==> config.mk <==
export PLATFORM = ihp-sg13g2
export DESIGN_NAME = imem_loader
export DESIGN_NICKNAME = d
export VERILOG_FILES = /design/src/rtl/imem_loader_pkg.sv /design/src/rtl/word_packer.sv /design/src/rtl/imem_loader.sv
export SDC_FILE = /design/constraint.sdc
export NUM_CORES = 1
export LEC_CHECK = 0
export BUFFER_PORTS_ARGS = -buffer_cell sg13g2_buf_2
export CAP_MARGIN = 20
export CORE_ASPECT_RATIO = 1.75
export CORE_MARGIN = 20
export CORE_UTILIZATION = 53
export DETAILED_ROUTE_END_ITERATION = 10
export PLACE_DENSITY = 0.8
export SLEW_MARGIN = 20
export SYNTH_ARGS = -nofsm -noshare
export SYNTH_HDL_FRONTEND = slang
export SYNTH_SLANG_ARGS = --single-unit
==> constraint.sdc <==
create_clock -name clk -period 2.9 [get_ports clk]
set_clock_uncertainty 0.2 [all_clocks]
set_input_delay 0.435 -clock clk [delete_from_list [all_inputs] [get_ports clk]]
set_output_delay 0.435 -clock clk [all_outputs]
set_load 0.03 [all_outputs]
==> src/rtl/imem_loader_pkg.sv <==
// Shared types for the instruction-memory loader.
// Optional checksum stage is enabled by IMEM_LOADER_CHECKSUM_EN.
package imem_loader_pkg;

    localparam int BYTES_PER_WORD = 4;

    typedef enum logic [2:0] {
        ST_IDLE,
        ST_COUNT,
        ST_DATA,
`ifdef IMEM_LOADER_CHECKSUM_EN
        ST_CHECK,
`endif
        ST_DONE,
        ST_ERR
    } loader_state_t;

    // Word index must be able to hold the full count MEM_WORDS.
    function automatic int idx_width(input int mem_words);
        return $clog2(mem_words + 1);
    endfunction

endpackage

==> src/rtl/word_packer.sv <==
// Assembles big-endian 32-bit words from a byte stream.
// word_vld is combinational with the 4th byte; no backpressure, clear restarts.
module word_packer
    import imem_loader_pkg::*;
(
    input  logic        clk,
    input  logic        reset,
    input  logic        clear,
    input  logic        byte_vld,
    input  logic [7:0]  byte_dat,
    output logic        word_vld,
    output logic [31:0] word_dat
);

    logic [23:0] shreg;
    logic [1:0]  byte_cnt;

    always_ff @(posedge clk or posedge reset) begin
        if (reset) begin
            shreg    <= '0;
            byte_cnt <= '0;
        end else if (clear) begin
            shreg    <= '0;
            byte_cnt <= '0;
        end else if (byte_vld) begin
            shreg    <= {shreg[15:0], byte_dat};
            byte_cnt <= byte_cnt + 2'd1;
        end
    end

    assign word_vld = byte_vld && (byte_cnt == 2'(BYTES_PER_WORD - 1));
    assign word_dat = {shreg, byte_dat};

endmodule

==> src/rtl/imem_loader.sv <==
// Downloads a count-prefixed byte stream into instruction memory, holding the CPU meanwhile.
// Write strobe one cycle after a word's 4th byte; input never stalls during a load.
// Optional trailing XOR checksum byte when IMEM_LOADER_CHECKSUM_EN is defined.
module imem_loader
    import imem_loader_pkg::*;
#(
    parameter int MEM_WORDS = 32
) (
    input  logic        clk,
    input  logic        reset,
    input  logic        start,
    input  logic        in_valid,
    input  logic [7:0]  in_data,
    output logic        in_ready,
    output logic        wr_en,
    output logic [30:0] wr_addr,
    output logic [31:0] wr_data,
    output logic        cpu_hold,
    output logic        done,
    output logic        error
);

    localparam int IW = idx_width(MEM_WORDS);

    loader_state_t state, state_nxt;
    logic [IW-1:0] word_idx;
    logic [IW-1:0] word_cnt;
    logic          xfer;
    logic          load_go;
    logic          count_ok;
    logic          last_word;
    logic          word_vld;
    logic [31:0]   word_dat;
`ifdef IMEM_LOADER_CHECKSUM_EN
    logic [7:0]    acc;
`endif

    assign xfer      = in_valid && in_ready;
    assign load_go   = start && (state == ST_IDLE || state == ST_DONE || state == ST_ERR);
    assign count_ok  = (in_data != 8'd0) && (int'(in_data) <= MEM_WORDS);
    assign last_word = (word_idx == word_cnt - IW'(1));

    word_packer u_packer (
        .clk      (clk),
        .reset    (reset),
        .clear    (load_go),
        .byte_vld (xfer && state == ST_DATA),
        .byte_dat (in_data),
        .word_vld (word_vld),
        .word_dat (word_dat)
    );

    always_comb begin
        state_nxt = state;
        in_ready  = 1'b0;
        cpu_hold  = 1'b0;
        done      = 1'b0;
        error     = 1'b0;
        case (state)
            ST_COUNT: begin
                in_ready = 1'b1;
                cpu_hold = 1'b1;
                if (xfer)
                    state_nxt = count_ok ? ST_DATA : ST_ERR;
            end
            ST_DATA: begin
                in_ready = 1'b1;
                cpu_hold = 1'b1;
                if (word_vld && last_word)
`ifdef IMEM_LOADER_CHECKSUM_EN
                    state_nxt = ST_CHECK;
`else
                    state_nxt = ST_DONE;
`endif
            end
`ifdef IMEM_LOADER_CHECKSUM_EN
            ST_CHECK: begin
                in_ready = 1'b1;
                cpu_hold = 1'b1;
                if (xfer)
                    state_nxt = (in_data == acc) ? ST_DONE : ST_ERR;
            end
`endif
            ST_DONE: done = 1'b1;
            ST_ERR: begin
                error    = 1'b1;
                cpu_hold = 1'b1;
            end
            default: ;
        endcase
        if (load_go)
            state_nxt = ST_COUNT;
    end

    always_ff @(posedge clk or posedge reset) begin
        if (reset) begin
            state    <= ST_IDLE;
            word_idx <= '0;
            word_cnt <= '0;
            wr_en    <= 1'b0;
            wr_addr  <= '0;
            wr_data  <= '0;
        end else begin
            state <= state_nxt;
            wr_en <= word_vld;
            if (load_go)
                word_idx <= '0;
            if (state == ST_COUNT && xfer && count_ok)
                word_cnt <= IW'(in_data);
            if (word_vld) begin
                wr_addr  <= 31'({word_idx, 2'b00});
                wr_data  <= word_dat;
                word_idx <= word_idx + IW'(1);
            end
        end
    end

`ifdef IMEM_LOADER_CHECKSUM_EN
    // Only data bytes feed the checksum; the count byte is excluded.
    always_ff @(posedge clk or posedge reset) begin
        if (reset)
            acc <= '0;
        else if (load_go)
            acc <= '0;
        else if (state == ST_DATA && xfer)
            acc <= acc ^ in_data;
    end
`endif

endmodule
==> ihp-sg13g2_excerpts/config.mk <==
# Some lines of ihp-sg13g2/config.mk
# A value set with ?= is a default, which the design's own settings replace.
export DONT_USE_CELLS += \
sg13g2_lgcp_1 \
sg13g2_sighold \
sg13g2_slgcp_1 \
sg13g2_dfrbp_2
export IO_PLACER_V ?= Metal2
export IO_PLACER_H ?= Metal3
export MIN_ROUTING_LAYER    ?= Metal2
export MAX_ROUTING_LAYER    ?= Metal5
==> ihp-sg13g2_excerpts/tech.lef <==
# Some lines of ihp-sg13g2/lef/sg13g2_tech.lef
LAYER Metal2
  TYPE ROUTING ;
  DIRECTION VERTICAL ;
  PITCH 0.48 ;
  WIDTH 0.20 ;
END Metal2
LAYER Metal3
  TYPE ROUTING ;
  DIRECTION HORIZONTAL ;
  PITCH 0.42 ;
  WIDTH 0.20 ;
END Metal3
LAYER Metal4
  TYPE ROUTING ;
  DIRECTION VERTICAL ;
  PITCH 0.48 ;
  WIDTH 0.20 ;
END Metal4
LAYER Metal5
  TYPE ROUTING ;
  DIRECTION HORIZONTAL ;
  PITCH 0.42 ;
  WIDTH 0.20 ;
END Metal5
# Some lines of ihp-sg13g2/lef/sg13g2_stdcell.lef
SITE CoreSite
  CLASS CORE ;
  SIZE 0.48 BY 3.78 ;
END CoreSite
==> ihp-sg13g2_excerpts/setRC.tcl <==
# Some lines of ihp-sg13g2/setRC.tcl
# kohm/um and pF/um, for estimates until the routed wires are extracted.
set_layer_rc -layer Metal2 -resistance 2.53519E-03 -capacitance 1.69121E-04
set_layer_rc -layer Metal3 -resistance 1.54329E-03 -capacitance 1.82832E-04
set_layer_rc -layer Metal4 -resistance 6.31424E-04 -capacitance 1.66454E-04
set_layer_rc -layer Metal5 -resistance 6.84051E-04 -capacitance 8.57431E-05
set_wire_rc -signal -resistance 2.07259E-03 -capacitance 1.73072E-04
set_wire_rc -clock -resistance 2.48603E-03 -capacitance 1.44812E-04
==> ihp-sg13g2_excerpts/cells.lib <==
/* Parts of the Liberty data used for synthesis and timing (excerpt, values as in the source).
   Cells: for some kinds of gate, the type with the most instances after synthesis of run 1. Some
   cells of the worst setup path after layout of run 1 are included. Delay tables are given for some
   arcs of that path. Where several tables fit an arc's edges, the slowest sets its delay; tables
   that set no delay on this path are left out. Further tables are examples, with their first few
   index points only. Everything else is left out. */
/* ihp-sg13g2/lib/sg13g2_stdcell_typ_1p20V_25C.lib */
library (sg13g2_stdcell_typ_1p20V_25C) {
  delay_model : table_lookup;
  capacitive_load_unit (1,pf);
  leakage_power_unit : "1pW";
  time_unit : "1ns";
  voltage_unit : "1V";
  nom_temperature : 25;
  nom_voltage : 1.2;
  operating_conditions (sg13g2_stdcell_typ_1p20V_25C) {
    process : 1;
    temperature : 25;
    voltage : 1.2;
  }
  lu_table_template (TIMING_DELAY_7x7ds1) {
    variable_1 : input_net_transition;
    variable_2 : total_output_net_capacitance;
  }
  power_lut_template (passive_POWER_7x1ds1) {
    variable_1 : input_transition_time;
  }
  cell (sg13g2_a21oi_1) {
    area : 9.072;
    cell_leakage_power : 114.477;
    pin (Y) {
      direction : "output";
      function : "!((A1*A2)+B1)";
    }
    pin (A1) {
      direction : "input";
      capacitance : 0.00301392;
    }
    pin (A2) {
      direction : "input";
      capacitance : 0.00304949;
    }
    pin (B1) {
      direction : "input";
      capacitance : 0.00287829;
    }
  }
  cell (sg13g2_buf_1) {
    area : 7.2576;
    cell_leakage_power : 110.317;
    pin (X) {
      direction : "output";
      function : "A";
    }
    pin (A) {
      direction : "input";
      capacitance : 0.00226339;
    }
  }
  cell (sg13g2_dfrbpq_1) {
    area : 48.9888;
    cell_leakage_power : 510.516;
    pin (Q) {
      direction : "output";
      function : "IQ";
      timing () {
        related_pin : "CLK";
        timing_sense : non_unate;
        timing_type : rising_edge;
        cell_rise (TIMING_DELAY_7x7ds1) {
          index_1 ("0.0186, 0.0966, 0.174, 0.3294, 0.6408, 1.263, 2.5074");
          index_2 ("0.001, 0.0234, 0.039, 0.0648, 0.108, 0.18, 0.3");
          values ( \
            "0.156312, 0.221556, 0.264872, 0.336742, 0.456284, 0.655461, 0.98727", \
            "0.193883, 0.259702, 0.303134, 0.374646, 0.494267, 0.693571, 1.02603", \
            "0.219552, 0.28525, 0.328671, 0.400172, 0.519756, 0.718981, 1.05283", \
            "0.258003, 0.323679, 0.367198, 0.438686, 0.558207, 0.75734, 1.0894", \
            "0.313349, 0.378983, 0.422406, 0.494019, 0.613563, 0.812697, 1.14462", \
            "0.389671, 0.455303, 0.498808, 0.570266, 0.689911, 0.889149, 1.22102", \
            "0.492522, 0.55849, 0.601935, 0.673454, 0.793027, 0.992345, 1.32417" \
          );
        }
      }
    }
    pin (CLK) {
      direction : "input";
      capacitance : 0.00276968;
      internal_power () {
        rise_power (passive_POWER_7x1ds1) {
          index_1 ("0.0186, 0.0966, 0.174");
          values ( \
            "0.0110468, 0.0106605, 0.0106869" \
          );
        }
      }
    }
    pin (D) {
      direction : "input";
      capacitance : 0.00141962;
    }
    pin (RESET_B) {
      direction : "input";
      capacitance : 0.00508666;
    }
    ff (IQ,IQN) {
      clear : "RESET_B'";
      clocked_on : "CLK";
      next_state : "D";
    }
  }
  cell (sg13g2_mux2_1) {
    area : 18.144;
    cell_leakage_power : 246.339;
    pin (X) {
      direction : "output";
      function : "(!S*A0)+(S*A1)";
      timing () {
        related_pin : "S";
        timing_sense : negative_unate;
        timing_type : combinational;
        when : "(A0 * !A1)";
        cell_rise (TIMING_DELAY_7x7ds1) {
          index_1 ("0.0186, 0.0966, 0.174, 0.3294, 0.6408, 1.263, 2.5074");
          index_2 ("0.001, 0.0234, 0.039, 0.0648, 0.108, 0.18, 0.3");
          values ( \
            "0.115562, 0.184804, 0.228487, 0.300162, 0.420002, 0.619189, 0.950864", \
            "0.148863, 0.218209, 0.261906, 0.333675, 0.453421, 0.652689, 0.984593", \
            "0.169573, 0.238893, 0.282511, 0.354227, 0.473924, 0.673092, 1.00505", \
            "0.198968, 0.268352, 0.312032, 0.383808, 0.503451, 0.702602, 1.03451", \
            "0.239616, 0.309238, 0.352924, 0.424786, 0.544443, 0.743686, 1.07545", \
            "0.291374, 0.361519, 0.405289, 0.477068, 0.596893, 0.796155, 1.12786", \
            "0.354329, 0.426147, 0.46997, 0.541779, 0.661602, 0.861093, 1.19323" \
          );
        }
      }
    }
    pin (A0) {
      direction : "input";
      capacitance : 0.00278055;
    }
    pin (A1) {
      direction : "input";
      capacitance : 0.00288461;
    }
    pin (S) {
      direction : "input";
      capacitance : 0.00505031;
    }
  }
  cell (sg13g2_nand2_1) {
    area : 7.2576;
    cell_leakage_power : 81.2456;
    pin (Y) {
      direction : "output";
      function : "!(A*B)";
    }
    pin (A) {
      direction : "input";
      capacitance : 0.00288593;
    }
    pin (B) {
      direction : "input";
      capacitance : 0.00297812;
    }
  }
}
**Use of the excerpt's cells after synthesis of run 1**

Cells by type:

| cell type | number | total area (um^2) |
|---|---|---|
| dfrbpq_1 | 80 | 3,919.1 |
| nand2_1 | 58 | 420.9 |
| mux2_1 | 43 | 780.2 |
| buf_1 | 35 | 254.0 |
| a21oi_1 | 28 | 254.0 |
| types not in the excerpt (23) | 88 | 854.5 |
| total | 332 | 6,482.8 |

**Cell delays on the worst setup path of the routed design of run 1**

With extracted wires. A load is pins plus wire; the timer also models wire resistance, so a delay can differ from the table's value at that load.

- Kind: register to register
- Launch clock arrival: 0.2879 ns

Arc by arc:

| cell type | timing arc | edge in and out | input wire delay (ns) | input transition (ns) | output load (pF) | arc delay (ns) | output arrival (ns) |
|---|---|---|---|---|---|---|---|
| dfrbpq_1 | CLK to Q | rise to rise | 0.0000 | 0.0278 | 0.0343 | 0.2561 | 0.5439 |
| nor2b_1 | B_N to Y | rise to rise | 0.0006 | 0.1445 | 0.0161 | 0.2075 | 0.7520 |
| nand4_1 | D to Y | rise to fall | 0.0002 | 0.1544 | 0.0310 | 0.3674 | 1.1196 |
| inv_2 | A to Y | fall to rise | 0.0004 | 0.3606 | 0.0378 | 0.1860 | 1.3060 |
| buf_1 | A to X | rise to rise | 0.0002 | 0.1646 | 0.0351 | 0.2003 | 1.5064 |
| nand4_1 | A to Y | rise to fall | 0.0005 | 0.1490 | 0.0089 | 0.1649 | 1.6718 |
| a21o_1 | A2 to X | fall to fall | 0.0001 | 0.1436 | 0.0100 | 0.1716 | 1.8435 |
| mux2_1 | S to X | fall to rise | 0.0001 | 0.0478 | 0.0031 | 0.1344 | 1.9780 |

- Data arrival time: 1.9781 ns
- Required time: 2.8711 ns
- Slack: 0.8930 ns

==> qor.yml, run 1 <==
global_routing:
  antenna_found_initial: 0
  grt_max_degree: 17
  grt_pass1_wl_um: 17900
  grt-ovfl-total: 0
  grt_pass1_vias: 2645
  grt_usage: 0.0723
worst_setup_path:
  worstPathRequired_ns: 2.87
  cp_max_fo: 8
  crit_arrival_ns: 1.98
  path_common_cell: "nand4_1"
  path_buf_inv: 2
  worst_setup_path_end_kind: "register"
  cpLargestDelayFamily: "simple AND/OR/NAND/NOR gates"
  crit_chain: "nor2b_1 > nand4_1 > inv_2 > buf_1 > nand4_1 > a21o_1 > mux2_1"
  critPathSlowestCell: "nand4_1"
  worstSetupStartpointType: "register"
  crit_path_max_incr_delay_ns: 0.37
  critical_path_class: "reg -> reg"
finish:
  final_common_cell: "dfrbpq_1"
  drive_gt1_frac: 0.175
  nets: 432
  final_area_um2: 7830
  fill_cells: 504
  multi_input_area_um2: 2210
  seq_area_um2: 3920
  layout_common_cells: "dfrbpq_1 (80), nand2_1 (58), buf_2 (54)"
  antennaDiodeCount: 0
  syn2layout_area_growth_pct: 20.7
die:
  io_pins: 80
  tap_cells: 0
  die_area_um2: 23000
  rows: 37
  start_util: 0.558
  die_w_um: 124
  core_um2: 11600
  die_h_um: 186
power:
  p_per_area_nw_per_um2: 399
  leakage_nw: 300
  ir_drop_mv: 4.70
clock_network:
  path_clk_slew_ns: 0.03
  cts_root_buf: "buf_8"
  cts_resized: 0
  hold_buffers: 0
  cts_setup_buffers: 0
  clkLatencyLatePin_ns: 0.29
  cts_max_level: 4
  cts_tree: "done"
  clock-sinks: 80
  cts_buffers: 17
  clockBufferDepth: 2
drt:
  wl_um: 11400
  drtIter0Drc: 158
  viasPerCell: 6.02
  ant_nets: 0
  routedWlPerCell_um: 27.4
  dr_total_vias: 2517
  route.detailed.drc: 0
  first_pass_iters: 4
flow_run:
  maxCapViolCount: 0
synthesis:
  seq_area_frac_synth: 0.605
  synth_top_cell_by_area: "dfrbpq_1"
  yosys_warnings: 1
  ys_ff_latch: 80
  syn_avg_cell_area_um2: 19.5
  ys.flop_type: "dfrbpq_1"
  ys_types: 28
  synthTopCellsByArea: "dfrbpq_1 (60%), mux2_1 (12%), nand2_1 (6.5%)"
  synthCells: 332
  synth_area_um2: 6480
  synth_top_cell_area_share: 0.605
sta:
  period_share: 0.692
  tns_ns: 0
  worst_slew_pin_slew_ns: 0.361
  maxSlewViolCount: 0
  post-route-min-period_ns: 2.01
  finalSetupViolCount: 0
  fmaxAchievable_mhz: 498
  rsz0062_at_grt: "false"
  hold_viol: 0
  drv_fanout: 1
  slew_headroom: 0.856
placed_design:
  gp_congestion: 0.557
  portBuffers: 54
  placed_area_um2: 7080
  dp_hpwl_um: 8750
hold_path:
  worst_hold_path_type: "reg -> reg"
outcome:
  status: "finished with violations"
  violations: "max-fanout violations"
## worst min-delay path, stage by stage, from the launching register on
cell,delay [ns]
dfrbpq_1,0.17
nand2_1,0.04
o21ai_1,0.04
## metrics by stage
stage / total power, W / utilization / cells / hold slack [ns] / setup slack, ns
floorplan: 0.00190 / - / 356 / 0.0775 / 0.669
global placement: 0.00196 / 0.609 / 401 / 0.0723 / 1.03
detailed placement: 0.00197 / 0.609 / 401 / 0.0776 / 0.921
CTS: 0.00313 / 0.674 / 418 / 0.0868 / 0.911
global route: 0.00322 / 0.674 / 418 / 0.102 / 0.764
finish: 0.00312 / 0.674 / 418 / 0.0849 / 0.893
## power by group
| group | internal (W) | switching, W | total (W) |
|---|---|---|---|
| clock network | 0.000824 | 0.000333 | 0.00116 |
| registers | 0.00161 | 0.0000599 | 0.00167 |
| logic | 0.000127 | 0.000164 | 0.000291 |
| total | 0.00256 | 0.000556 | 0.00312 |
## synthesized netlist by cell type (4+ instances only)
cell type,n
nor2b_1,4
a21oi_1,28
nor2_1,11
dfrbpq_1,80
xnor2_1,7
nand3_1,4
buf_1,35
o21ai_1,16
nand2_1,58
nand2b_1,4
inv_1,10
mux2_1,43
xor2_1,4
## worst paths after layout
kind | startpoint | to | slack, ns | cells past startpoint
max in group asynchronous | reset | wr_data[26]$_DFFE_PP0P_ | 1.77 | 4
max | state[1]$_DFFE_PP0P_ | state[2]$_DFFE_PP0P_ | 0.89 | 7
min reg2reg | wr_addr[5]$_DFFE_PP0P_ | wr_addr[5]$_DFFE_PP0P_ | 0.08 | 2
min | wr_addr[5]$_DFFE_PP0P_ | wr_addr[5]$_DFFE_PP0P_ | 0.08 | 2
min in group asynchronous | reset | state[1]$_DFFE_PP0P_ | 0.41 | 3
max reg2reg | state[1]$_DFFE_PP0P_ | state[2]$_DFFE_PP0P_ | 0.89 | 7
## state kept, by name, summed over array words and instances (netlist names)
name	cells
wr_en	1
word_cnt	6
state	3
wr_data	32
wr_addr	6
u_packer.shreg	24
word_idx	6
u_packer.byte_cnt	2
## per-layer routing
| metal | up-vias | global-route usage | wire, µm |
|---|---|---|---|
| Metal1 | 1311 | - | - |
| Metal5 | - | 0 | 0 |
| Metal2 | 1142 | 0.192 | 5980 |
| Metal4 | 0 | 0 | 441 |
| Metal3 | 64 | 0.109 | 5020 |
## cells by family (layout without fill, tap and decap cells)
group,Yosys count,in the layout,synth area share
AOI/OAI and AO/OA,48,48,0.0694
muxes,43,43,0.120
DFF,80,80,0.605
and+or+nand+nor,100,100,0.127
other,1,25,0.00112
xor gates and xnor gates,11,11,0.0246
buffers and inverters,49,111,0.0529
## area by class of cell
| cell class | count | area share |
|---|---|---|
| Timing Repair Buffer | 83 | 0.0895 |
| Clock buffer | 17 | 0.0958 |
| Tie cell | 25 | 0.0232 |
| Multi-Input combinational cell | 202 | 0.283 |
| Inverter | 11 | 0.00788 |
| Sequential cell | 80 | 0.501 |
(Power assumes the default switching activity.)
==> run 2: changes to the inputs <==
--- a/config.mk
+++ b/config.mk
@@ -5,13 +5,14 @@
 export SDC_FILE = /design/constraint.sdc
 export NUM_CORES = 1
 export LEC_CHECK = 0
+export ABC_AREA = 1
 export BUFFER_PORTS_ARGS = -buffer_cell sg13g2_buf_2
 export CAP_MARGIN = 20
 export CORE_ASPECT_RATIO = 1.75
 export CORE_MARGIN = 20
-export CORE_UTILIZATION = 53
+export CORE_UTILIZATION = 49
 export DETAILED_ROUTE_END_ITERATION = 10
-export PLACE_DENSITY = 0.8
+export PLACE_DENSITY = 0.77
 export SLEW_MARGIN = 20
 export SYNTH_ARGS = -nofsm -noshare
 export SYNTH_HDL_FRONTEND = slang
==> constraint.sdc (replaced) <==
create_clock -name clk -period 1.7 [get_ports clk]
set_clock_uncertainty 0.2 [all_clocks]
set_input_delay 0.255 -clock clk [delete_from_list [all_inputs] [get_ports clk]]
set_output_delay 0.255 -clock clk [all_outputs]
set_load 0.03 [all_outputs]
==> run 2 against run 1 <==
Effect of this change: non-clock buffer count grew 5; the run still ends with max-fanout violations unresolved; die area grew 4.9%; critical path type is now reg -> out; synthesized area shrank 1.3%; largest power group unchanged; first-iteration DRC count grew 17%; sequential share of layout area grew 0.25 points; power grew 88%; combinational power grew to 3.0 times the previous value; final cell count grew 15%; hold slack lost 0.073 ns; clock-buffer cell count is the same; flip-flop and latch count is the same.
==> qor.yml, run 2 <==
outcome:
  status: "finished with violations"  # unchanged
  violations: "max-fanout violations"  # unchanged
placed_design:
  dp_hpwl_um: 9000  # was 8750 µm
  portBuffers: 54  # unchanged
  placed_area_um2: 7020  # was 7080 µm²
  gp_congestion: 0.542  # was 0.557
die:
  die_h_um: 191  # was 186 µm
  die_w_um: 126  # was 124 µm
  tap_cells: 0  # unchanged
  die_area_um2: 24200  # was 23000 µm²
  start_util: 0.505  # was 0.558
  rows: 39  # was 37
  io_pins: 80  # unchanged
  core_um2: 12700  # was 11600 µm²
drt:
  first_pass_iters: 4  # unchanged
  routedWlPerCell_um: 23.9  # was 27.4 µm
  dr_total_vias: 2624  # was 2517
  ant_nets: 0  # unchanged
  wl_um: 11500  # was 11400 µm
  route.detailed.drc: 0  # unchanged
  drtIter0Drc: 185  # was 158
  viasPerCell: 5.47  # was 6.02
sta:
  period_share: 0.923
  slew_headroom: 0.907  # was 0.856
  worst_slew_pin_slew_ns: 0.234  # was 0.361 ns
  rsz0062_at_grt: "false"  # unchanged
  finalSetupViolCount: 0  # unchanged
  whs_ns: 0.0122  # was 0.0849 ns
  hold_viol: 0  # unchanged
  fmaxAchievable_mhz: 638
  tns_ns: 0  # unchanged
  drv_fanout: 1  # unchanged
  post-route-min-period_ns: 1.57
  maxSlewViolCount: 0  # unchanged
finish:
  antennaDiodeCount: 0  # unchanged
  final_common_cell: "nand2_1"  # was dfrbpq_1
  drive_gt1_frac: 0.171  # was 0.175
  nets: 494  # was 432
  syn2layout_area_growth_pct: 21.8  # was 20.7%
  layout_common_cells: "nand2_1 (82), dfrbpq_1 (80), o21ai_1 (64)"  # was dfrbpq_1 (80), nand2_1 (58), buf_2 (54)
  top_register: "wr_data"  # unchanged
  final_area_um2: 7790  # was 7830 µm²
  largest_reg_flops: 32  # unchanged
  reg_top3: "wr_data x32, u_packer.shreg x24"  # unchanged
synthesis:
  synth_top_cell_area_share: 0.613  # was 0.605
  ys_types: 22  # was 28
  synthTopCellsByArea: "dfrbpq_1 (61%), nand2_1 (9.3%), o21ai_1 (9.1%)"  # was dfrbpq_1 (60%), mux2_1 (12%), nand2_1 (6.5%)
  seq_area_frac_synth: 0.613  # was 0.605
  synthCells: 389  # was 332
  synth_top_cell_by_area: "dfrbpq_1"  # unchanged
  synthTopCellsByCount: "nand2_1 (82), dfrbpq_1 (80), o21ai_1 (64)"  # was dfrbpq_1 (80), nand2_1 (58), mux2_1 (43)
  yosys_warnings: 1  # unchanged
  ys.flop_type: "dfrbpq_1"  # unchanged
  synth_area_um2: 6400  # was 6480 µm²
  yosysMostFrequentCell: "nand2_1"  # was dfrbpq_1
  syn_avg_cell_area_um2: 16.4  # was 19.5 µm²
  ys_ff_latch: 80  # unchanged
global_routing:
  grt_pass1_wl_um: 18100  # was 17900 µm
  grt_busiest_layer: "Metal2"  # unchanged
  grt-ovfl-total: 0  # unchanged
  grt_use_metal4: 0  # unchanged
  grt_max_degree: 17  # unchanged
  antenna_found_initial: 0  # unchanged
  metal3_usage: 0.0973  # was 0.109
  use_metal2: 0.191  # was 0.192
  grt_usage: 0.0692  # was 0.0723
  grt_pass1_vias: 2706  # was 2645
clock_network:
  clock-sinks: 80  # unchanged
  path_clk_slew_ns: 0.03  # about the same
  clockBufferDepth: 2  # unchanged
  cts_setup_buffers: 0  # unchanged
  clkLatencyLatePin_ns: 0.29  # about the same
  cts_tree: "done"  # unchanged
  cts_root_buf: "buf_8"  # unchanged
  cts_buffers: 17  # unchanged
  cts_max_level: 4  # unchanged
worst_setup_path:
  critical_path_class: "reg -> out"  # was reg -> reg
  worstPathRequired_ns: 1.24  # was 2.87 ns
  worst_setup_path_end_kind: "output pin"  # was register
  crit_arrival_ns: 1.11  # was 1.98 ns
  worstSetupStartpointType: "register"  # unchanged
  cp_max_fo: 5  # was 8
power:
  ir_drop_mv: 5.63  # was 4.70 mV
  finalPower_w: 0.00587  # was 0.00312 W
  leakage_nw: 358  # was 300 nW
  p_per_area_nw_per_um2: 754  # was 399 nW/µm²
flow_run:
  maxCapViolCount: 0  # unchanged
hold_path:
  worst_hold_path_type: "in -> reg"  # was reg -> reg
run 2: cell types whose count changed in the layout (fill, tap and decap cells not counted), moves of 6 or more:
cell and change:
o21ai_1 +48, inv_1 +41, mux2_1 -35, nand2_1 +24, a21oi_1 -20, nor2_1 +15, buf_2 +6, nand3_1 +6
run 2: per-stage QoR:
stage / instances / util / setup WS [ns]
5_1_grt: 480 / 0.615 / 0.00692
6_report: 480 / 0.615 / 0.131
2_1_floorplan: 413 / - / 0.228
3_5_place_dp: 462 / 0.554 / 0.144
4_1_cts: 480 / 0.615 / 0.118
3_3_place_gp: 462 / 0.554 / 0.210
run 2: layer usage:
metal / vias up / routed length [µm]
Metal1: 1431 / -
Metal2: 1159 / 6660
Metal3: 34 / 4630
Metal4: 0 / 160
Metal5: - / 0
run 2: path summary, 6_finish.rpt:
path | slack, ns | from | depth (start not counted) | endpoint
max | 0.13 | state[2]$_DFFE_PP0P_ | 7 | cpu_hold
min | 0.01 | in_data[4] | 3 | u_packer.shreg[4]$_DFFE_PP0P_
max reg2reg | 0.20 | state[2]$_DFFE_PP0P_ | 9 | word_idx[1]$_DFFE_PP0P_
min reg2reg | 0.08 | wr_data[20]$_DFFE_PP0P_ | 2 | wr_data[20]$_DFFE_PP0P_
max in group asynchronous | 0.82 | reset | 4 | wr_data[11]$_DFFE_PP0P_
min in group asynchronous | 0.02 | reset | 2 | wr_addr[7]$_DFFE_PP0P_
run 2: repair_timing:
item | 4_1_cts | 5_1_grt
hold buffers | 1 | 0
gates resized for setup | 0 | 0
hold endpoints to repair | 2 | 0
run 2: cells by family (layout without fill, tap and decap cells):
family,count (synthesis),after routing,share of synthesized area
xor+xnor,6,6,0.0136
buf+inv,91,158,0.0908
compound gates,72,72,0.102
other cells,1,25,0.00113
flops,80,80,0.613
simple gates,131,131,0.157
mux,8,8,0.0227
run 2: area by class of cell:
| class | count | area (µm²) |
|---|---|---|
| Sequential cell | 80 | 3920 |
| Multi-Input combinational cell | 217 | 1890 |
| Clock buffer | 17 | 749 |
| Tie cell | 25 | 181 |
| Fill cell | 640 | 4880 |
| Inverter | 53 | 292 |
| Timing Repair Buffer | 88 | 757 |
run 2: report_power, final:
group	total (W)	internal, W	switching [W]
Combinational	0.000876	0.000283	0.000592
Clock	0.00198	0.00141	0.000572
Sequential	0.00302	0.00291	0.000109
Total	0.00587	0.00460	0.00127
run 2: worst max-delay path: stages, from the launching register on:
cell	delay, ns
dfrbpq_1	0.21
inv_1	0.06
nand3_1	0.06
buf_1	0.13
inv_1	0.07
nor2_1	0.10
nand2b_1	0.08
buf_2	0.12
